This design was run with modified .lib files in place of the original ASAP7 PDK's. Gate delays, capacitances and power were changed (see the excerpt below), so these are not the results of the original ASAP7. The PDK's .lef, .gds and wire RC files are unchanged.

$ cat config.mk
export PLATFORM = asap7
export DESIGN_NAME = uart_tx_queue_flat
export DESIGN_NICKNAME = d
export VERILOG_FILES = /design/src/rtl/uart_pkg.sv /design/src/rtl/uart_tx_queue_if.sv /design/src/rtl/byte_fifo.sv /design/src/rtl/uart_tx_queue.sv /design/src/flat_wrapper.sv
export SDC_FILE = /design/constraint.sdc
export NUM_CORES = 1
export LEC_CHECK = 0
export BUFFER_PORTS_ARGS = -buffer_cell BUFx2_ASAP7_75t_R
export CAP_MARGIN = 25
export CELL_PAD_IN_SITES_DETAIL_PLACEMENT = 0
export CELL_PAD_IN_SITES_GLOBAL_PLACEMENT = 2
export CORE_MARGIN = 1.5
export CORE_UTILIZATION = 45
export CORNER = WC
export DETAILED_ROUTE_END_ITERATION = 7
export GPL_TIMING_DRIVEN = 0
export PLACE_DENSITY_LB_ADDON = 0.12
export SLEW_MARGIN = 40
export SYNTH_ARGS = -nofsm -noshare
export SYNTH_HDL_FRONTEND = slang
export SYNTH_HIERARCHICAL = 1
export SYNTH_MINIMUM_KEEP_SIZE = 0
export SYNTH_SLANG_ARGS = --single-unit
export WC_NLDM_LIB_FILES = /design/modified/asap7sc7p5t_AO_RVT_SS_nldm_211120.lib /design/modified/asap7sc7p5t_INVBUF_RVT_SS_nldm_220122.lib /design/modified/asap7sc7p5t_OA_RVT_SS_nldm_211120.lib /design/modified/asap7sc7p5t_SIMPLE_RVT_SS_nldm_211120.lib /design/modified/asap7sc7p5t_SEQ_RVT_SS_nldm_220123.lib
$ cat constraint.sdc
# times in ps, capacitances in fF
create_clock -name clk -period 700 [get_ports clk]
set_clock_uncertainty 5 [all_clocks]
set_input_delay 105 -clock clk [delete_from_list [all_inputs] [get_ports clk]]
set_output_delay 105 -clock clk [all_outputs]
set_load 1 [all_outputs]
$ cat src/rtl/uart_pkg.sv
// Shared definitions for the UART transmit queue.
// Drain FSM states and the byte width seen by buart.
package uart_pkg;

    localparam int UART_BYTE_W = 8;

    typedef enum logic {
        S_IDLE  = 1'b0,
        S_GUARD = 1'b1
    } drain_state_e;

endpackage

$ cat src/rtl/uart_tx_queue_if.sv
// CPU push side and buart strobe side of the transmit queue.
// master drives the queue inputs, slave is the queue itself.
interface uart_tx_queue_if #(
    parameter int DEPTH = 16
);
    import uart_pkg::*;

    localparam int AW = $clog2(DEPTH);

    logic                   flush;
    logic                   push;
    logic [UART_BYTE_W-1:0] push_data;
    logic                   push_ready;
    logic                   overflow;
    logic [AW:0]            level;
    logic                   empty;
    logic                   uart_busy;
    logic                   uart_wr;
    logic [UART_BYTE_W-1:0] uart_data;

    modport master (
        output flush, push, push_data, uart_busy,
        input  push_ready, overflow, level, empty,
        input  uart_wr, uart_data
    );

    modport slave (
        input  flush, push, push_data, uart_busy,
        output push_ready, overflow, level, empty,
        output uart_wr, uart_data
    );

endinterface

$ cat src/rtl/byte_fifo.sv
// Circular byte buffer with registered read and registered flags.
// The read register only loads on a pop, so it holds the last popped byte.
module byte_fifo
    import uart_pkg::*;
#(
    parameter  int DEPTH = 16,
    localparam int AW    = $clog2(DEPTH)
) (
    input  logic                   clk,
    input  logic                   resetq,
    input  logic                   clr,
    input  logic                   wr_en,
    input  logic [UART_BYTE_W-1:0] wr_data,
    input  logic                   rd_en,
    output logic [UART_BYTE_W-1:0] rd_data,
    output logic [AW:0]            count,
    output logic                   full,
    output logic                   empty
);

    localparam logic [AW:0] FULL_CNT = DEPTH[AW:0];

    logic [UART_BYTE_W-1:0] mem [DEPTH];
    logic [AW-1:0]          wptr;
    logic [AW-1:0]          rptr;
    logic [AW:0]            cnt_nx;
    logic                   do_wr;
    logic                   do_rd;

    assign do_wr  = wr_en && !full && !clr;
    assign do_rd  = rd_en && !empty && !clr;
    assign cnt_nx = count + {{AW{1'b0}}, do_wr} - {{AW{1'b0}}, do_rd};

    always_ff @(posedge clk) begin
        if (do_wr) mem[wptr] <= wr_data;
    end

    always_ff @(posedge clk or negedge resetq) begin
        if (!resetq)    rd_data <= '0;
        else if (do_rd) rd_data <= mem[rptr];
    end

    // Flags are registered from the next count so they track level exactly.
    always_ff @(posedge clk or negedge resetq) begin
        if (!resetq) begin
            wptr  <= '0;
            rptr  <= '0;
            count <= '0;
            full  <= 1'b0;
            empty <= 1'b1;
        end else if (clr) begin
            wptr  <= '0;
            rptr  <= '0;
            count <= '0;
            full  <= 1'b0;
            empty <= 1'b1;
        end else begin
            wptr  <= wptr + {{(AW-1){1'b0}}, do_wr};
            rptr  <= rptr + {{(AW-1){1'b0}}, do_rd};
            count <= cnt_nx;
            full  <= (cnt_nx == FULL_CNT);
            empty <= (cnt_nx == '0);
        end
    end

endmodule

$ cat src/rtl/uart_tx_queue.sv
// Byte queue feeding buart: CPU pushes, drain FSM strobes wr when idle.
// The FIFO read register doubles as uart_data, loaded at each pop.
module uart_tx_queue
    import uart_pkg::*;
#(
    parameter  int DEPTH = 16,
    localparam int AW    = $clog2(DEPTH)
) (
    input logic             clk,
    input logic             resetq,
    uart_tx_queue_if.slave  bus
);

    drain_state_e           state;
    logic                   wr_q;
    logic                   ovf_q;
    logic                   pop;
    logic                   full;
    logic                   empty;
    logic [AW:0]            count;
    logic [UART_BYTE_W-1:0] rd_data;

    assign pop = (state == S_IDLE) && !empty && !bus.uart_busy && !bus.flush;

    byte_fifo #(
        .DEPTH (DEPTH)
    ) u_fifo (
        .clk     (clk),
        .resetq  (resetq),
        .clr     (bus.flush),
        .wr_en   (bus.push),
        .wr_data (bus.push_data),
        .rd_en   (pop),
        .rd_data (rd_data),
        .count   (count),
        .full    (full),
        .empty   (empty)
    );

    // S_GUARD skips one cycle: buart raises busy only after seeing wr.
    always_ff @(posedge clk or negedge resetq) begin
        if (!resetq) begin
            state <= S_IDLE;
            wr_q  <= 1'b0;
            ovf_q <= 1'b0;
        end else if (bus.flush) begin
            state <= S_IDLE;
            wr_q  <= 1'b0;
            ovf_q <= 1'b0;
        end else begin
            if (bus.push && full) ovf_q <= 1'b1;
            unique case (state)
                S_IDLE: begin
                    wr_q <= pop;
                    if (pop) state <= S_GUARD;
                end
                S_GUARD: begin
                    wr_q  <= 1'b0;
                    state <= S_IDLE;
                end
                default: state <= S_IDLE;
            endcase
        end
    end

    assign bus.push_ready = !full;
    assign bus.overflow   = ovf_q;
    assign bus.level      = count;
    assign bus.empty      = empty;
    assign bus.uart_wr    = wr_q;
    assign bus.uart_data  = rd_data;

endmodule

$ cat src/flat_wrapper.sv
// flat-port wrapper written by rule: the top's interface ports become plain ports
module uart_tx_queue_flat import uart_pkg::*;
#(
    parameter  int DEPTH = 16,
    localparam int AW    = $clog2(DEPTH)
)
  (clk, resetq, bus_flush, bus_push, bus_push_data, bus_uart_busy, bus_push_ready, bus_overflow, bus_level, bus_empty, bus_uart_wr, bus_uart_data);
  uart_tx_queue_if #(.DEPTH(DEPTH)) bus_i ();
  input logic clk;
  input logic resetq;
  input wire logic [$bits(bus_i.flush)-1:0] bus_flush;
  input wire logic [$bits(bus_i.push)-1:0] bus_push;
  input wire logic [$bits(bus_i.push_data)-1:0] bus_push_data;
  input wire logic [$bits(bus_i.uart_busy)-1:0] bus_uart_busy;
  output wire logic [$bits(bus_i.push_ready)-1:0] bus_push_ready;
  output wire logic [$bits(bus_i.overflow)-1:0] bus_overflow;
  output wire logic [$bits(bus_i.level)-1:0] bus_level;
  output wire logic [$bits(bus_i.empty)-1:0] bus_empty;
  output wire logic [$bits(bus_i.uart_wr)-1:0] bus_uart_wr;
  output wire logic [$bits(bus_i.uart_data)-1:0] bus_uart_data;
  assign bus_i.flush = bus_flush;
  assign bus_i.push = bus_push;
  assign bus_i.push_data = bus_push_data;
  assign bus_i.uart_busy = bus_uart_busy;
  assign bus_push_ready = bus_i.push_ready;
  assign bus_overflow = bus_i.overflow;
  assign bus_level = bus_i.level;
  assign bus_empty = bus_i.empty;
  assign bus_uart_wr = bus_i.uart_wr;
  assign bus_uart_data = bus_i.uart_data;
  uart_tx_queue #(.DEPTH(DEPTH)) u_core (.clk(clk), .resetq(resetq), .bus(bus_i));
endmodule
$ cat asap7_excerpts/config.mk
# From asap7/config.mk (excerpt)
# A value set with ?= is a default, which the design's own settings replace.
export DONT_USE_CELLS          = *x1p*_ASAP7* *xp*_ASAP7*
export DONT_USE_CELLS          += SDF* ICG*
export PLACE_DENSITY ?= 0.60
export MIN_ROUTING_LAYER       ?= M2
export MIN_CLK_ROUTING_LAYER   ?= M4
export MAX_ROUTING_LAYER       ?= M7
$ cat asap7_excerpts/tech.lef
# From asap7/lef/asap7_tech_1x_201209.lef (excerpt)
LAYER M1
  TYPE ROUTING ;
  DIRECTION VERTICAL ;
  PITCH 0.036 ;
  WIDTH 0.018 ;
END M1
LAYER M2
  TYPE ROUTING ;
  DIRECTION HORIZONTAL ;
  WIDTH 0.018 ;
  PITCH 0.045 0.036 ;
END M2
LAYER M3
  TYPE ROUTING ;
  DIRECTION VERTICAL ;
  PITCH 0.036 ;
  WIDTH 0.018 ;
END M3
LAYER M4
  TYPE ROUTING ;
  DIRECTION HORIZONTAL ;
  PITCH 0.048 ;
  WIDTH 0.024 ;
END M4
LAYER M5
  TYPE ROUTING ;
  DIRECTION VERTICAL ;
  PITCH 0.048 ;
  WIDTH 0.024 ;
END M5
LAYER M6
  TYPE ROUTING ;
  DIRECTION HORIZONTAL ;
  PITCH 0.064 ;
  WIDTH 0.032 ;
END M6
LAYER M7
  TYPE ROUTING ;
  DIRECTION VERTICAL ;
  PITCH 0.064 ;
  WIDTH 0.032 ;
  TYPE ROUTING ;
  DIRECTION VERTICAL ;
END M7
# From asap7/lef/asap7sc7p5t_28_R_1x_220121a.lef (excerpt)
SITE asap7sc7p5t
  CLASS CORE ;
  SIZE 0.054 BY 0.270 ;
END asap7sc7p5t
$ cat asap7_excerpts/setRC.tcl
# From asap7/setRC.tcl (excerpt)
# kohm/um and fF/um, for estimates until the routed wires are extracted.
set_layer_rc -layer M2 -resistance 4.62311E-02 -capacitance 1.84542E-01
set_layer_rc -layer M3 -resistance 3.63251E-02 -capacitance 1.53955E-01
set_layer_rc -layer M4 -resistance 2.03083E-02 -capacitance 1.89434E-01
set_layer_rc -layer M5 -resistance 1.93005E-02 -capacitance 1.71593E-01
set_layer_rc -layer M6 -resistance 1.18619E-02 -capacitance 1.76146E-01
set_layer_rc -layer M7 -resistance 1.25311E-02 -capacitance 1.47030E-01
set_wire_rc -signal -resistance 3.23151E-02 -capacitance 1.73323E-01
set_wire_rc -clock -resistance 5.13971E-02 -capacitance 1.44549E-01
$ cat asap7_excerpts/modified/cells.lib
/* modified .lib (not the original values) */
/* An excerpt, not the whole library; the values are the modified ones that the flow read. It holds,
   for a selection of cell families, the type with the most total area after synthesis of run 1. It
   also covers part of the worst setup path after layout of run 1. Delay tables are given for some
   arcs of that path, cut to the rows and columns near its slews and loads. Of an arc's conditions,
   only those that set its delay on the path are kept. The other tables are samples, cut to their
   first index points. Units and nominal conditions, the same in each file, are given once. Other
   cells, attributes and tables are omitted. */
/* /design/modified/asap7sc7p5t_AO_RVT_SS_nldm_211120.lib (modified) */
library (asap7sc7p5t_AO_RVT_SS_nldm_211120) {
  delay_model : table_lookup;
  capacitive_load_unit (1,ff);
  leakage_power_unit : "1pW";
  time_unit : "1ps";
  voltage_unit : "1V";
  nom_voltage : 0.63;
  lu_table_template (delay_template_7x7_x1) {
    variable_1 : input_net_transition;
    variable_2 : total_output_net_capacitance;
  }
  power_lut_template (power_template_7x7_x1) {
    variable_1 : input_transition_time;
    variable_2 : total_output_net_capacitance;
  }
  cell (AO21x1_ASAP7_75t_R) {
    area : 0.08748;
    leakage_power () {
      value : 2090.2;
    }
    pin (Y) {
      direction : output;
      function : "(A1 * A2) + (B)";
      timing () {
        related_pin : "A2";
        timing_sense : positive_unate;
        timing_type : combinational;
        cell_rise (delay_template_7x7_x1) {
          index_1 ("10, 20, 40, 80");
          index_2 ("0.72, 1.44, 2.88");
          values ( \
            "16.3476, 19.6353, 25.6952", \
            "18.4114, 21.6923, 27.7633", \
            "21.9244, 25.2356, 31.2995", \
            "26.6583, 30.0322, 36.2056" \
          );
        }
      }
      internal_power () {
        related_pin : "B";
        when : "(!A1 * !A2)";
        rise_power (power_template_7x7_x1) {
          index_1 ("5, 10");
          index_2 ("0.72, 1.44");
          values ( \
            "0.075962, 0.0784539", \
            "0.0737616, 0.07635" \
          );
        }
      }
    }
    pin (A1) {
      direction : input;
      capacitance : 0.535086;
    }
    pin (A2) {
      direction : input;
      capacitance : 0.549382;
    }
    pin (B) {
      direction : input;
      capacitance : 0.550307;
    }
  }
}
/* /design/modified/asap7sc7p5t_INVBUF_RVT_SS_nldm_220122.lib (modified) */
library (asap7sc7p5t_INVBUF_RVT_SS_nldm_211120) {
  lu_table_template (delay_template_7x7_x1) {
    variable_1 : input_net_transition;
    variable_2 : total_output_net_capacitance;
  }
  cell (BUFx3_ASAP7_75t_R) {
    area : 0.08748;
    leakage_power () {
      value : 2743.98;
    }
    pin (Y) {
      direction : output;
      function : "A";
      timing () {
        related_pin : "A";
        timing_sense : positive_unate;
        timing_type : combinational;
        cell_rise (delay_template_7x7_x1) {
          index_1 ("5, 10, 20");
          index_2 ("1.44, 2.88, 5.76");
          values ( \
            "24.638, 28.9415, 36.5695", \
            "26.6587, 30.9438, 38.5865", \
            "30.9431, 35.1999, 42.832" \
          );
        }
      }
    }
    pin (A) {
      direction : input;
      capacitance : 0.558322;
    }
  }
  cell (INVx1_ASAP7_75t_R) {
    area : 0.04374;
    leakage_power () {
      value : 424.295;
    }
    pin (Y) {
      direction : output;
      function : "!A";
      timing () {
        related_pin : "A";
        timing_sense : negative_unate;
        timing_type : combinational;
        cell_rise (delay_template_7x7_x1) {
          index_1 ("10, 20, 40, 80");
          index_2 ("0.72, 1.44");
          values ( \
            "10.7691, 15.1111", \
            "13.9932, 18.4265", \
            "18.5543, 24.6801", \
            "24.5915, 33.1214" \
          );
        }
      }
    }
    pin (A) {
      direction : input;
      capacitance : 0.601917;
    }
  }
}
/* /design/modified/asap7sc7p5t_OA_RVT_SS_nldm_211120.lib (modified) */
library (asap7sc7p5t_OA_RVT_SS_nldm_211120) {
  lu_table_template (delay_template_7x7_x1) {
    variable_1 : input_net_transition;
    variable_2 : total_output_net_capacitance;
  }
  cell (OA211x2_ASAP7_75t_R) {
    area : 0.11664;
    leakage_power () {
      value : 1750.88;
    }
    pin (Y) {
      direction : output;
      function : "(A1 * B * C) + (A2 * B * C)";
    }
    pin (A1) {
      direction : input;
      capacitance : 0.420842;
    }
    pin (A2) {
      direction : input;
      capacitance : 0.447705;
    }
    pin (B) {
      direction : input;
      capacitance : 0.339396;
    }
    pin (C) {
      direction : input;
      capacitance : 0.348895;
    }
  }
  cell (OA21x2_ASAP7_75t_R) {
    area : 0.10206;
    pin (Y) {
      direction : output;
      function : "(A1 * B) + (A2 * B)";
      timing () {
        related_pin : "B";
        timing_sense : positive_unate;
        timing_type : combinational;
        when : "(A1 * !A2)";
        cell_fall (delay_template_7x7_x1) {
          index_1 ("10, 20, 40");
          index_2 ("1.44, 2.88, 5.76");
          values ( \
            "19.4494, 22.7245, 28.3684", \
            "22.1777, 25.4561, 31.1078", \
            "27.2424, 30.5519, 36.2689" \
          );
        }
      }
    }
    pin (A1) {
      direction : input;
      capacitance : 0.477095;
    }
    pin (A2) {
      direction : input;
      capacitance : 0.504919;
    }
    pin (B) {
      direction : input;
      capacitance : 0.494395;
    }
  }
}
/* /design/modified/asap7sc7p5t_SIMPLE_RVT_SS_nldm_211120.lib (modified) */
library (asap7sc7p5t_SIMPLE_RVT_SS_nldm_211120) {
  lu_table_template (delay_template_7x7_x1) {
    variable_1 : input_net_transition;
    variable_2 : total_output_net_capacitance;
  }
  power_lut_template (power_template_7x7_x1) {
    variable_1 : input_transition_time;
    variable_2 : total_output_net_capacitance;
  }
  cell (AND2x4_ASAP7_75t_R) {
    area : 0.1458;
    leakage_power () {
      value : 5872;
    }
    pin (Y) {
      direction : output;
      function : "(A * B)";
    }
    pin (A) {
      direction : input;
      capacitance : 0.86706;
    }
    pin (B) {
      direction : input;
      capacitance : 0.832534;
    }
  }
  cell (AND4x2_ASAP7_75t_R) {
    area : 0.11664;
    pin (Y) {
      direction : output;
      function : "(A * B * C * D)";
      timing () {
        related_pin : "D";
        timing_sense : positive_unate;
        timing_type : combinational;
        cell_rise (delay_template_7x7_x1) {
          index_1 ("10, 20, 40");
          index_2 ("1.44, 2.88, 5.76");
          values ( \
            "51.7859, 58.9671, 70.6598", \
            "53.6573, 60.8295, 72.5506", \
            "56.9565, 64.1435, 75.828" \
          );
        }
      }
    }
    pin (A) {
      direction : input;
      capacitance : 0.502245;
    }
    pin (B) {
      direction : input;
      capacitance : 0.464232;
    }
    pin (C) {
      direction : input;
      capacitance : 0.46093;
    }
    pin (D) {
      direction : input;
      capacitance : 0.477012;
    }
  }
  cell (FAx1_ASAP7_75t_R) {
    area : 0.20412;
    leakage_power () {
      value : 1896.89;
    }
    pin (CON) {
      direction : output;
      function : "(!A * !B) + (!A * !CI) + (!B * !CI)";
      timing () {
        related_pin : "CI";
        timing_sense : negative_unate;
        timing_type : combinational;
        when : "(A * !B)";
        cell_fall (delay_template_7x7_x1) {
          index_1 ("40, 80");
          index_2 ("1.44, 2.88");
          values ( \
            "29.0765, 38.654", \
            "38.35, 49.4531" \
          );
        }
      }
    }
    pin (SN) {
      direction : output;
      function : "(A * B * !CI) + (A * !B * CI) + (!A * B * CI) + (!A * !B * !CI)";
    }
    pin (A) {
      direction : input;
      capacitance : 1.51328;
    }
    pin (B) {
      direction : input;
      capacitance : 1.65579;
    }
    pin (CI) {
      direction : input;
      capacitance : 1.25649;
    }
  }
  cell (NAND2x1_ASAP7_75t_R) {
    area : 0.08748;
    leakage_power () {
      value : 703.731;
    }
    pin (Y) {
      direction : output;
      function : "(!A) + (!B)";
      timing () {
        related_pin : "A";
        timing_sense : negative_unate;
        timing_type : combinational;
        cell_rise (delay_template_7x7_x1) {
          index_1 ("5, 10, 20");
          index_2 ("0.72, 1.44, 2.88");
          values ( \
            "11.775, 15.5087, 22.8188", \
            "13.0684, 16.8342, 24.1746", \
            "15.8513, 19.5942, 26.9349" \
          );
        }
      }
      internal_power () {
        related_pin : "B";
        rise_power (power_template_7x7_x1) {
          index_1 ("5, 10, 20");
          index_2 ("0.72, 1.44");
          values ( \
            "0.123867, 0.127742", \
            "0.11878, 0.123631", \
            "0.11483, 0.117446" \
          );
        }
      }
    }
    pin (A) {
      direction : input;
      capacitance : 0.897152;
    }
    pin (B) {
      direction : input;
      capacitance : 0.896711;
    }
  }
  cell (NOR2x1_ASAP7_75t_R) {
    area : 0.08748;
    leakage_power () {
      value : 852.094;
    }
    pin (Y) {
      direction : output;
      function : "(!A * !B)";
    }
    pin (A) {
      direction : input;
      capacitance : 0.940205;
    }
    pin (B) {
      direction : input;
      capacitance : 0.955654;
    }
  }
  cell (NOR3x1_ASAP7_75t_R) {
    area : 0.16038;
    pin (Y) {
      direction : output;
      function : "(!A * !B * !C)";
      timing () {
        related_pin : "C";
        timing_sense : negative_unate;
        timing_type : combinational;
        cell_rise (delay_template_7x7_x1) {
          index_1 ("20, 40");
          index_2 ("1.44, 2.88, 5.76");
          values ( \
            "22.6083, 30.4897, 46.2032", \
            "26.0342, 34.1206, 49.8567" \
          );
        }
      }
    }
    pin (A) {
      direction : input;
      capacitance : 1.23665;
    }
    pin (B) {
      direction : input;
      capacitance : 1.19875;
    }
    pin (C) {
      direction : input;
      capacitance : 1.15363;
    }
  }
  cell (OR4x1_ASAP7_75t_R) {
    area : 0.10206;
    leakage_power () {
      value : 805.701;
    }
    pin (Y) {
      direction : output;
      function : "(A) + (B) + (C) + (D)";
      timing () {
        related_pin : "A";
        timing_sense : positive_unate;
        timing_type : combinational;
        cell_fall (delay_template_7x7_x1) {
          index_1 ("20, 40, 80");
          index_2 ("0.72, 1.44");
          values ( \
            "34.0402, 38.1379", \
            "37.2053, 41.2964", \
            "43.7211, 47.9123" \
          );
        }
      }
    }
    pin (A) {
      direction : input;
      capacitance : 0.432111;
    }
    pin (B) {
      direction : input;
      capacitance : 0.397706;
    }
    pin (C) {
      direction : input;
      capacitance : 0.394565;
    }
    pin (D) {
      direction : input;
      capacitance : 0.409458;
    }
  }
  cell (TIEHIx1_ASAP7_75t_R) {
    area : 0.04374;
    leakage_power () {
      value : 1.39936;
    }
    pin (H) {
      direction : output;
      function : "1";
    }
  }
  cell (XNOR2x2_ASAP7_75t_R) {
    area : 0.16038;
    leakage_power () {
      value : 2066.37;
    }
    pin (Y) {
      direction : output;
      function : "(A * B) + (!A * !B)";
      timing () {
        related_pin : "B";
        timing_sense : negative_unate;
        timing_type : combinational;
        when : "!A";
        cell_fall (delay_template_7x7_x1) {
          index_1 ("10, 20, 40");
          index_2 ("1.44, 2.88, 5.76");
          values ( \
            "48.6973, 53.8579, 62.1661", \
            "51.4754, 56.6255, 64.9462", \
            "56.4562, 61.6148, 69.9275" \
          );
        }
      }
    }
    pin (A) {
      direction : input;
      capacitance : 0.893169;
    }
    pin (B) {
      direction : input;
      capacitance : 0.850203;
    }
  }
}
/* /design/modified/asap7sc7p5t_SEQ_RVT_SS_nldm_220123.lib (modified) */
library (asap7sc7p5t_SEQ_RVT_SS_nldm_220123) {
  lu_table_template (delay_template_7x7) {
    variable_1 : input_net_transition;
    variable_2 : total_output_net_capacitance;
  }
  power_lut_template (passive_power_template_7x1) {
    variable_1 : input_transition_time;
  }
  cell (DFFASRHQNx1_ASAP7_75t_R) {
    area : 0.37908;
    pin (QN) {
      direction : output;
      function : "IQN";
      timing () {
        related_pin : "CLK";
        timing_sense : non_unate;
        timing_type : rising_edge;
        cell_rise (delay_template_7x7) {
          index_1 ("20, 40");
          index_2 ("0.72, 1.44, 2.88");
          values ( \
            "73.684, 81.1035, 93.3706", \
            "80.0016, 87.4024, 99.6668" \
          );
        }
      }
    }
    pin (CLK) {
      direction : input;
      capacitance : 0.329826;
    }
    pin (D) {
      direction : input;
      capacitance : 0.401136;
    }
    pin (RESETN) {
      direction : input;
      capacitance : 0.535059;
    }
    pin (SETN) {
      direction : input;
      capacitance : 0.780072;
    }
    ff (IQN,IQNN) {
      clear : "!SETN";
      clocked_on : "CLK";
      next_state : "!D";
      preset : "!RESETN";
    }
  }
  cell (DFFHQNx1_ASAP7_75t_R) {
    area : 0.2916;
    leakage_power () {
      value : 1951.91;
    }
    pin (QN) {
      direction : output;
      function : "IQN";
    }
    pin (CLK) {
      direction : input;
      capacitance : 0.339445;
      internal_power () {
        when : "(!D * !QN)";
        fall_power (passive_power_template_7x1) {
          index_1 ("5, 10");
          values ( \
            "0.487406, 0.485135" \
          );
        }
      }
    }
    pin (D) {
      direction : input;
      capacitance : 0.398792;
    }
    ff (IQN,IQNN) {
      clocked_on : "CLK";
      next_state : "!D";
    }
  }
}
The following results are with the modified .lib, not the original.
Cells and area after synthesis of run 1, for the excerpt's cell types --
Instances and area:
- DFFHQNx1 | number 128, area 37.325 µm²
- AO21x1 | number 113, area 9.885 µm²
- NAND2x1 | number 112, area 9.798 µm²
- DFFASRHQNx1 | number 25, area 9.477 µm²
- NOR2x1 | number 106, area 9.273 µm²
- OA211x2 | number 55, area 6.415 µm²
- OA21x2 | number 34, area 3.470 µm²
- INVx1 | number 73, area 3.193 µm²
- BUFx3 | number 26, area 2.274 µm²
- XNOR2x2 | number 9, area 1.443 µm²
- AND2x4 | number 9, area 1.312 µm²
- OR4x1 | number 12, area 1.225 µm²
- FAx1 | number 1, area 0.204 µm²
- NOR3x1 | number 1, area 0.160 µm²
- AND4x2 | number 1, area 0.117 µm²
- TIEHIx1 | number 2, area 0.087 µm²
- other types (21) | number 97, area 11.329 µm²
- total | number 804, area 106.988 µm²

Worst setup path after layout of run 1, arc by arc --
With extracted wires. A load is pins plus wire; the timer also models wire resistance, so a delay can differ from the table's value at that load.
Start of the path: path type reg-to-reg, clock arrival at the launching flip-flop 142.3 ps
Arcs:
- DFFASRHQNx1 | arc CLK to QN, edges rise to rise, wire delay to the input 0.0 ps, input transition 26.2 ps, load 2.14 fF, cell delay 88.9 ps
- INVx1 | arc A to Y, edges rise to fall, wire delay to the input 0.1 ps, input transition 47.6 ps, load 1.25 fF, cell delay 21.6 ps
- INVx1 | arc A to Y, edges fall to rise, wire delay to the input 0.1 ps, input transition 22.4 ps, load 0.51 fF, cell delay 13.2 ps
- AND4x2 | arc D to Y, edges rise to rise, wire delay to the input 0.0 ps, input transition 13.6 ps, load 2.07 fF, cell delay 55.5 ps
- AND2x2 | arc A to Y, edges rise to rise, wire delay to the input 0.2 ps, input transition 29.9 ps, load 1.63 fF, cell delay 34.4 ps
- XNOR2x2 | arc B to Y, edges rise to fall, wire delay to the input 0.2 ps, input transition 19.9 ps, load 2.91 fF, cell delay 56.6 ps
- NOR3x1 | arc C to Y, edges fall to rise, wire delay to the input 0.3 ps, input transition 24.4 ps, load 1.81 fF, cell delay 25.4 ps
- FAx1 | arc CI to CON, edges rise to fall, wire delay to the input 0.1 ps, input transition 42.0 ps, load 2.58 fF, cell delay 37.1 ps
- OR4x1 | arc A to Y, edges fall to fall, wire delay to the input 0.3 ps, input transition 57.2 ps, load 0.61 fF, cell delay 39.3 ps
- OA21x2 | arc B to Y, edges fall to fall, wire delay to the input 0.0 ps, input transition 14.0 ps, load 0.82 fF, cell delay 19.1 ps
- XNOR2x2 | arc B to Y, edges fall to rise, wire delay to the input 0.1 ps, input transition 10.6 ps, load 1.73 fF, cell delay 41.4 ps
- AND4x1 | arc D to Y, edges rise to rise, wire delay to the input 0.2 ps, input transition 20.1 ps, load 0.76 fF, cell delay 45.4 ps
- AO21x1 | arc A2 to Y, edges rise to rise, wire delay to the input 0.1 ps, input transition 24.1 ps, load 0.56 fF, cell delay 18.4 ps
End of the path: arrival time 640.4 ps, data required time 814.2 ps, path slack 173.8 ps

The following results are with the modified .lib, not the original.
==> results.cfg, run 1 <==
[synth]
yosysWarnings = 34
synthCells = 804
syn_area_per_cell_um2 = 0.133
synth-main-ff-cell = DFFHQNx1
seq_area_frac_synth_pct = 43.7
synth_top_cell_by_area = DFFHQNx1
netlist_area_um2 = 107
yosysUniqueCellTypes = 37
synth_top_area_share_pct = 34.9
ys_ff_latch = 153
yosys-top-cells-area = DFFHQNx1 35%, AO21x1 9.2%, NAND2x1 9.2%, DFFASRHQNx1 8.9%, NOR2x1 8.7%
synthArstFlopShare_pct = 16.3

[critical_path]
r2r_start = u_core/u_fifo/empty
max_stage_delay_ps = 89
cp-start-kind = flip-flop
cp.required_ps = 814
cp_max_fo = 3
critPathLaunch = u_core/u_fifo/empty
worstPathCellList = INVx1 > INVx1 > AND4x2 > AND2x2 > XNOR2x2 > NOR3x1 > FAx1 > OR4x1 > OA21x2 > XNOR2x2 > AND4x1 > AO21x1
crit_path_end_kind = flip-flop
cp_slowest_cell = DFFASRHQNx1
arrival_ps = 640
rrSetupSlack_ps = 174
critPathKind = flip-flop to flip-flop

[sta]
slew_headroom_pct = 47.7
setup_viol = 0
post-route-min-period_ps = 526
final.setup.tns_ps = 0
hold_violations = 0
rsz0062_at_grt = false
timing.fmax_mhz = 1900
post-route-period-util_pct = 75.2
worstMarginPinSlew_ps = 167
slew_viol_final = 0

[detailed_routing]
drc_errors = 0
routed_wl_um = 2460
first_pass_iters = 4
antenna_left = 0
wl_per_cell_um = 2.44
vias_per_cell = 7.17
vias = 7238
drtIter0Drc = 143

[clock_network]
cts_tree = built
cts-root-buf = BUFx4
cts_resized = 0
clock_path_buffers = 2
cts.sinks = 153
cts_inserted_buffers = 17
cts_htree_levels = 4
clkLatencyLatePin_ps = 144
post-cts-setup-buffer-count = 0
cts.clk_slew.worst_paths_ps = 26

[placement]
place_hpwl_um = 1820
place.gp.congestion = 0.578
dp_cells = 968
placed_cell_area_um2 = 113
numPortBuffers = 29

[layout]
antenna_cells = 0
layoutNonFillerInstCount = 1010
stdcell_area_um2 = 120
syn2layout_area_growth_pct = 11.9
fill_cells = 1266
multiInputGateArea_um2 = 49.4
fin_nets = 899
layout-drive-gt1-share_pct = 29.7
seqCellArea_um2 = 46.8
fin_util_pct = 51.4

[die]
core_area_um2 = 233
num_rows = 56
dieWidth_um = 18.4
start_util_pct = 46.0
ios = 30
die-area_um2 = 339
die_h_um = 18.4

[hold_path]
hp-start = bus_flush
hp-class = input pin to flip-flop

[global_route]
grt_pass1_vias = 6640
grt_use_total_pct = 8.81
grt_pass1_wl_um = 3700
grt_max_degree = 26
overflow = 0

[pwr]
power.leakage_nw = 1270
power_density_mw_per_mm2 = 4670
max-vdd-ir-drop_v = 0.00174
total_power_w = 0.000559

[flow_run]
cap_violations = 0

[run_status]
status = finished, final reports clean
cell usage after synthesis (2+ instances only):
cell and count:
AO33x2 6, INVx3 2, OR3x1 8, OA21x2 34, AO21x1 113, AND2x4 9
DFFHQNx1 128, TIEHIx1 2, NOR2x1 106, DFFASRHQNx1 25, INVx1 73, AND3x1 9
AND5x1 2, OR4x1 12, AND2x2 11, XNOR2x2 9, BUFx4f 2, BUFx12f 7
AOI21x1 2, OA211x2 55, OR5x1 8, BUFx3 26, NAND2x1 112, INVx2 2
BUFx2 18, AO32x1 3, BUFx6f 10
cell families (layout without fill, tap and decap cells):
logic type	after synthesis	after routing	synth area share, %
simple gates	283	283	24.6
compound gates	214	214	20.0
flops	153	153	43.7
buf+inv	141	212	9.98
xor+xnor	10	10	1.50
other cells	2	25	0.0818
fa+ha+maj	1	1	0.191
registers in the layout, summed over array words and instances, names as in the netlist:
signal                 count
u_core/u_fifo/mem        128
u_core/u_fifo/rd_data      8
u_core/u_fifo/count        5
u_core/u_fifo/rptr         4
u_core/u_fifo/wptr         4
u_core/bus.overflow        1
u_core/state               1
u_core/u_fifo/empty        1
u_core/u_fifo/full         1
through the flow:
step	hold WS, ps	worst slack, ps
floorplan	61.0	193
global placement	72.6	125
detailed placement	73.4	123
CTS	2.19	172
global route	1.25	159
finish	11.1	174
worst max-delay path, delay by kind of cell, from the launching register on:
family	cells	cell delay, ps
adder cells (fa/ha/maj)	1	37
flip-flops	1	89
XOR/XNOR	2	98
buffers and inverters	2	35
AND/OR/NAND/NOR	5	200
AO/OA/AOI/OAI	2	38
cell type report:
type	count	area share (%)
buffer	63	5.95
clock buffer	23	4.18
clock inverter	9	0.475
inverter	78	2.97
multi-input combinational	508	41.3
sequential	153	39.1
tap	112	2.73
tie	25	0.914
timing repair buffer	39	2.38
worst paths after layout:
| kind | to | cells past startpoint |
|---|---|---|
| min reg2reg | u_core/u_fifo/mem[15][3] | 2 |
| min in group asynchronous | u_core/u_fifo/rd_data[5] | 2 |
| max in group asynchronous | u_core/u_fifo/empty | 2 |
| max reg2reg | u_core/u_fifo/empty | 12 |
| min | u_core/bus.overflow | 3 |
| max | u_core/u_fifo/empty | 12 |
where the power goes:
part           leakage, nW  switching, W  internal [W]  total [W]
sequential             289     0.0000205      0.000263   0.000284
combinational          879     0.0000426     0.0000627   0.000106
clock                  106     0.0000707     0.0000984   0.000169
layout by cell type, fill, tap and decap left out, types with 9 or more instances in the layout:
cell / instances
OA211x2: 55
INVx1: 74
BUFx2: 57
XNOR2x2: 9
AO21x1: 113
OA21x2: 34
NAND2x1: 112
AND2x2: 11
NOR2x1: 106
BUFx3: 26
BUFx12f: 11
DFFASRHQNx1: 25
AND3x1: 9
DFFHQNx1: 128
AND2x4: 9
BUFx6f: 11
BUFx10: 16
OR4x1: 12
TIEHIx1: 25
per-layer routing:
metal	vias to the layer above	track usage [%]	routed length, µm
M3	345	18.1	1220
M4	35	1.96	164
M6	0	0	0
M5	0	1.74	34
M1	2787	-	-
M7	-	0	0
M2	4071	20.9	1040
timing repair:
action | in CTS | in global routing
setup endpoints to repair | 0 | 0
hold buffers | 9 | 1
endpoints found under the hold margin | 37 | 2
Power figures use the tool's default switching activity.
==> run 2: changes to the inputs <==
- ABC_AREA: default -> 1
- CORE_UTILIZATION: 45 -> 42
- clock period: 700 -> 510 ps (I/O delays scaled with it)
The following results are with the modified .lib, not the original.
==> results.cfg, run 2 <==
[detailed_routing]
drc_errors = 0
m3_length_um = 1220
first_pass_iters = 4
routed_wl_um = 2540
wl_m4_um = 172
vias_per_cell = 7.07
drt-m2-wl_um = 1110
antenna_left = 0
vias = 7563
drtIter0Drc = 91
wl_per_cell_um = 2.38

[clock_network]
cts.sinks = 153
cts_tree = built
cts_htree_levels = 4
cts.clk_slew.worst_paths_ps = 27
cts_inserted_buffers = 17
clock_path_buffers = 2
clkLatencyLatePin_ps = 142
cts-root-buf = BUFx4

[synth]
yosys-top-cells-area = DFFHQNx1 34%, AO21x1 14%, DFFASRHQNx1 8.5%, NAND2x1 7.2%, AOI21x1 7.0%
yosysWarnings = 34
synth-main-ff-cell = DFFHQNx1
yosysUniqueCellTypes = 31
ys_ff_latch = 153
synthArstFlopShare_pct = 16.3
seq_area_frac_synth_pct = 42.2
synth_most_common_cell = AO21x1
netlist_area_um2 = 111
synthCells = 848
ys_top_cells_by_count = 177 x AO21x1, 128 x DFFHQNx1, 91 x NAND2x1
synth_top_area_share_pct = 33.6
synth_top_cell_by_area = DFFHQNx1
syn_area_per_cell_um2 = 0.131

[pwr]
total_power_w = 0.000666
clkPwrFrac_pct = 32.7
seqPwrFrac_pct = 51.9
internal-power_w = 0.000497
max-vdd-ir-drop_v = 0.00209
pwr-share-comb_pct = 15.4
power_density_mw_per_mm2 = 5370
p_sw_share_pct = 25.1
power.leakage_nw = 1450
net-switching-power_w = 0.000167

[layout]
syn2layout_area_growth_pct = 11.8
multiInputGateArea_um2 = 51.9
layout_commonest_cell = AO21x1
stdcell_area_um2 = 124
layout-drive-gt1-share_pct = 21.2
fin_util_pct = 48.1
layoutNonFillerInstCount = 1069
antenna_cells = 0
regMostFlops = u_core/u_fifo/mem
reg_top3 = u_core/u_fifo/mem (128), u_core/u_fifo/rd_data (8), u_core/u_fifo/count (5)
fill_cells = 1339
fin_nets = 952
largest_reg_flops = 128
seqCellArea_um2 = 46.8
layout_common_cells = 177 x AO21x1, 128 x DFFHQNx1, 91 x NAND2x1

[global_route]
grtUsagem4_pct = 2.08
grt_max_degree = 25
grt_util_m3_pct = 16.4
grt_pass1_wl_um = 3840
grt_use_total_pct = 8.41
overflow = 0
grt_pass1_vias = 6738
grt_busiest_layer = M2
grtUsagem2_pct = 21.1

[placement]
place.gp.congestion = 0.552
place_hpwl_um = 1890
numPortBuffers = 24
placed_cell_area_um2 = 117
dp_cells = 1013

[sta]
hold_violations = 0
post-route-period-util_pct = 94.3
rsz0062_at_grt = false
slew_headroom_pct = 45.7
worstMarginPinSlew_ps = 174
setup_viol = 0
slew_viol_final = 0
timing.fmax_mhz = 2080
final.setup.tns_ps = 0
post-route-min-period_ps = 481

[critical_path]
reg2reg_depth = 15
rr_endpoint = u_core/u_fifo/full
critPathKind = flip-flop to flip-flop
r2r_start = u_core/u_fifo/empty
rrSetupSlack_ps = 29
cp_max_fo = 4
arrival_ps = 595
crit_path_end_kind = flip-flop
cp.required_ps = 625
critPathLaunch = u_core/u_fifo/empty
cp-start-kind = flip-flop

[die]
core_area_um2 = 258
start_util_pct = 43.0
dieWidth_um = 19.3
die-area_um2 = 371
ios = 30
num_rows = 59
die_h_um = 19.3

[hold_path]
hold_path_end = u_core/state
holdPathStages = 5
hp-class = input pin to flip-flop
hp-start = bus_uart_busy

[run_status]
status = finished, final reports clean

[flow_run]
cap_violations = 0
==> run 2: cell count changes after synthesis, moves of 11 or more <==
cell and delta:
OA211x2 -55, BUFx2 +18, OAI21x1 +40, NOR2x1 -43, OR3x1 +13, AND2x2 -11, INVx1 +15, BUFx3 -18
NAND2x1 -21, AOI21x1 +65, AO21x1 +64
==> run 2: cells by family after synthesis <==
| logic type | after synthesis | synth area share (%) |
|---|---|---|
| AO/OA/AOI/OAI | 331 | 30.0 |
| AND/OR/NAND/NOR | 199 | 16.4 |
| buffers and inverters | 161 | 11.0 |
| flip-flops | 153 | 42.2 |
| other | 2 | 0.0788 |
| XOR/XNOR | 1 | 0.145 |
| adder cells (fa/ha/maj) | 1 | 0.184 |
==> run 2: power by group through the flow <==
stage / Sequential (W) / Clock (W) / Combinational (W)
6_report: 0.000345 / 0.000218 / 0.000103
5_1_grt: 0.000347 / 0.000230 / 0.000109
4_1_cts: 0.000346 / 0.000220 / 0.000102
3_5_place_dp: 0.000356 / 0 / 0.0000998
3_3_place_gp: 0.000355 / 0 / 0.0000986
2_1_floorplan: 0.000354 / 0 / 0.0000767
==> run 2: repair_timing <==
| action | 4_1_cts | 5_1_grt |
|---|---|---|
| setup endpoints to repair | 0 | 1 |
| setup buffers | 0 | 1 |
| endpoints found under the hold margin | 78 | 2 |
| resized for setup | 0 | 0 |
| hold buffers | 21 | 2 |
==> run 2: how the worst max path moves through the flow <==
stage,to,depth (start not counted)
detailed placement,u_core/u_fifo/full,16
finish,u_core/u_fifo/full,15
floorplan,u_core/u_fifo/full,15
CTS,u_core/u_fifo/full,15
global route,u_core/u_fifo/full,15
global placement,u_core/u_fifo/full,16
==> run 2: critical path, cell delays in order (launching register included) <==
cell and delay [ps]:
DFFASRHQNx1 87, INVx1 20, OR2x2 22, NOR2x2 15
NAND2x1 29, AOI211x1 22, INVx1 32, AO21x1 27
INVx1 16, FAx1 32, OR2x2 32, AO22x1 24
XOR2x2 38, NOR2x1 23, INVx1 18, NOR2x1 14
==> run 2: area by class of cell <==
class | count | share of cell area [%]
well taps | 118 | 2.77
clock inverters | 10 | 0.599
repair buffers | 48 | 2.83
flip-flops and latches | 153 | 37.7
tie cells | 25 | 0.881
inverters | 92 | 3.30
multi-input cells | 532 | 41.8
clock buffers | 22 | 3.54
plain buffers | 69 | 6.53
==> run 2: per-layer routing <==
metal | vias to the layer above | share of wire (%)
M6 | 0 | 0
M5 | 0 | 1.5
M4 | 33 | 6.8
M7 | - | 0
M1 | 2922 | -
M3 | 340 | 48
M2 | 4268 | 44
==> run 2: through the flow <==
step | setup slack (ps) | hold slack (ps)
after floorplan | 40.1 | 32.5
after global placement | -0.592 | 58.1
after detailed placement | -6.22 | 58.4
after CTS | 8.67 | 1.58
after global routing | 5.58 | 4.53
final | 29.3 | 13.7
==> run 3: changes to the inputs <==
- CORE_UTILIZATION: 42 -> 45
- clock period: 510 -> 590 ps (I/O delays scaled with it)
The following results are with the modified .lib, not the original.
==> results.cfg, run 3 (same netlist as run 2, synthesis figures left out) <==
[run_status]
status = finished, final reports clean

[critical_path]
cp_max_fo = 4
cp-start-kind = flip-flop
arrival_ps = 607
r2r_start = u_core/u_fifo/empty
critPathKind = flip-flop to flip-flop
rrSetupSlack_ps = 97
crit_path_end_kind = flip-flop
reg2reg_depth = 15
rr_endpoint = u_core/u_fifo/full
cp.required_ps = 704

[global_route]
grt_pass1_vias = 6954
grt_pass1_wl_um = 3800
grt_use_total_pct = 8.80
overflow = 0
grt_max_degree = 25

[clock_network]
cts.sinks = 153
clock_path_buffers = 2
cts_tree = built
cts_htree_levels = 4
cts.clk_slew.worst_paths_ps = 26
cts-root-buf = BUFx4
clkLatencyLatePin_ps = 147
cts_inserted_buffers = 17
post-cts-setup-buffer-count = 0

[flow_run]
cap_violations = 0

[detailed_routing]
antenna_left = 0
wl_per_cell_um = 2.33
routed_wl_um = 2470
drc_errors = 0
vias = 7542
first_pass_iters = 3
vias_per_cell = 7.12
drtIter0Drc = 142

[layout]
layoutNonFillerInstCount = 1060
largest_reg_flops = 128
fin_nets = 947
reg_top3 = u_core/u_fifo/mem (128), u_core/u_fifo/rd_data (8), u_core/u_fifo/count (5)
layout-drive-gt1-share_pct = 20.8
layout_common_cells = 177 x AO21x1, 128 x DFFHQNx1, 91 x NAND2x1
syn2layout_area_growth_pct = 11.4
antenna_cells = 0
layout_commonest_cell = AO21x1
fin_util_pct = 51.3
regMostFlops = u_core/u_fifo/mem
fill_cells = 1306

[hold_path]
holdPathStages = 4
hp-class = input pin to flip-flop
hold_path_end = u_core/u_fifo/mem[3][5]
hp-start = bus_push_data[5]

[placement]
place.gp.congestion = 0.555
place_hpwl_um = 1840
numPortBuffers = 24
dp_slack_ps = 65.2
dp_cells = 1009

[sta]
timing.fmax_mhz = 2030
final.setup.tns_ps = 0
post-route-min-period_ps = 493
rsz0062_at_grt = false
slew_headroom_pct = 47.1
worstMarginPinSlew_ps = 169
setup_viol = 0
hold_violations = 0
slew_viol_final = 0
worst_slack_ps = 97.0
post-route-period-util_pct = 83.6

[pwr]
power.leakage_nw = 1450
total_power_w = 0.000574
max-vdd-ir-drop_v = 0.00160
power_density_mw_per_mm2 = 4650

[die]
die_h_um = 18.7
core_area_um2 = 241
dieWidth_um = 18.7
ios = 30
die-area_um2 = 350
start_util_pct = 46.0
num_rows = 57
==> run 3: cell types whose count changed in the layout (fill, tap and decap cells not counted) <==
cell	before	now
BUFx6f	14	15
BUFx3	9	8
INVx2	5	8
BUFx2	85	82
BUFx10	16	17
BUFx8	1	0
INVx3	4	2
INVx4	3	0
==> run 3: final cells by class <==
class | count | area [µm²] | area share [%]
Buffer | 69 | 8.11 | 6.56
Tie cell | 25 | 1.09 | 0.885
Tap cell | 114 | 3.32 | 2.69
Inverter | 92 | 4.10 | 3.31
Timing Repair Buffer | 43 | 3.13 | 2.54
Multi-Input combinational cell | 532 | 51.9 | 42.0
Clock inverter | 8 | 0.510 | 0.413
Sequential cell | 153 | 46.8 | 37.9
Clock buffer | 24 | 4.64 | 3.75
==> run 3: metrics by stage <==
stage / area [µm²] / hold WS [ps]
after floorplan: 112 / 44.5
after global placement: 117 / 57.9
after detailed placement: 117 / 58.4
after CTS: 124 / 0.350
after global routing: 124 / 1.30
final: 124 / 8.97
==> run 3: routing by layer <==
layer | track usage (%) | vias to the layer above | wire length [µm]
M1 | - | 2912 | -
M3 | 17.4 | 334 | 1190
M6 | 0 | 0 | 0
M4 | 2.06 | 36 | 184
M2 | 21.5 | 4260 | 1050
M5 | 1.86 | 0 | 41
M7 | 0 | - | 0
==> run 3: worst max path at each step <==
stage | start | end | cells after the start
finish | u_core/u_fifo/empty | u_core/u_fifo/full | 15
detailed placement | bus_flush | u_core/u_fifo/full | 16
global placement | bus_flush | u_core/u_fifo/full | 16
floorplan | u_core/u_fifo/empty | u_core/u_fifo/full | 15
CTS | u_core/u_fifo/empty | u_core/u_fifo/full | 15
global route | u_core/u_fifo/empty | u_core/u_fifo/full | 15
==> run 3: where the power goes <==
group	total [W]	switching, W	internal (W)
Combinational	0.0000868	0.0000476	0.0000381
Clock	0.000189	0.0000807	0.000108
Sequential	0.000299	0.0000119	0.000287
Total	0.000574	0.000140	0.000433
==> run 3: repair_timing <==
item                      CTS  global route
hold buffers               18             1
gates resized for setup     0             0
hold endpoints to repair   72             1
==> run 3: worst max-delay path, stage by stage, from the launching register on <==
cell and delay (ps):
DFFASRHQNx1 99, INVx1 22, OR2x2 23, NOR2x2 15, NAND2x1 28, AOI211x1 21, INVx1 31, AO21x1 27
INVx1 17, FAx1 32, OR2x2 32, AO22x1 24, XOR2x2 38, NOR2x1 23, INVx1 18, NOR2x1 14
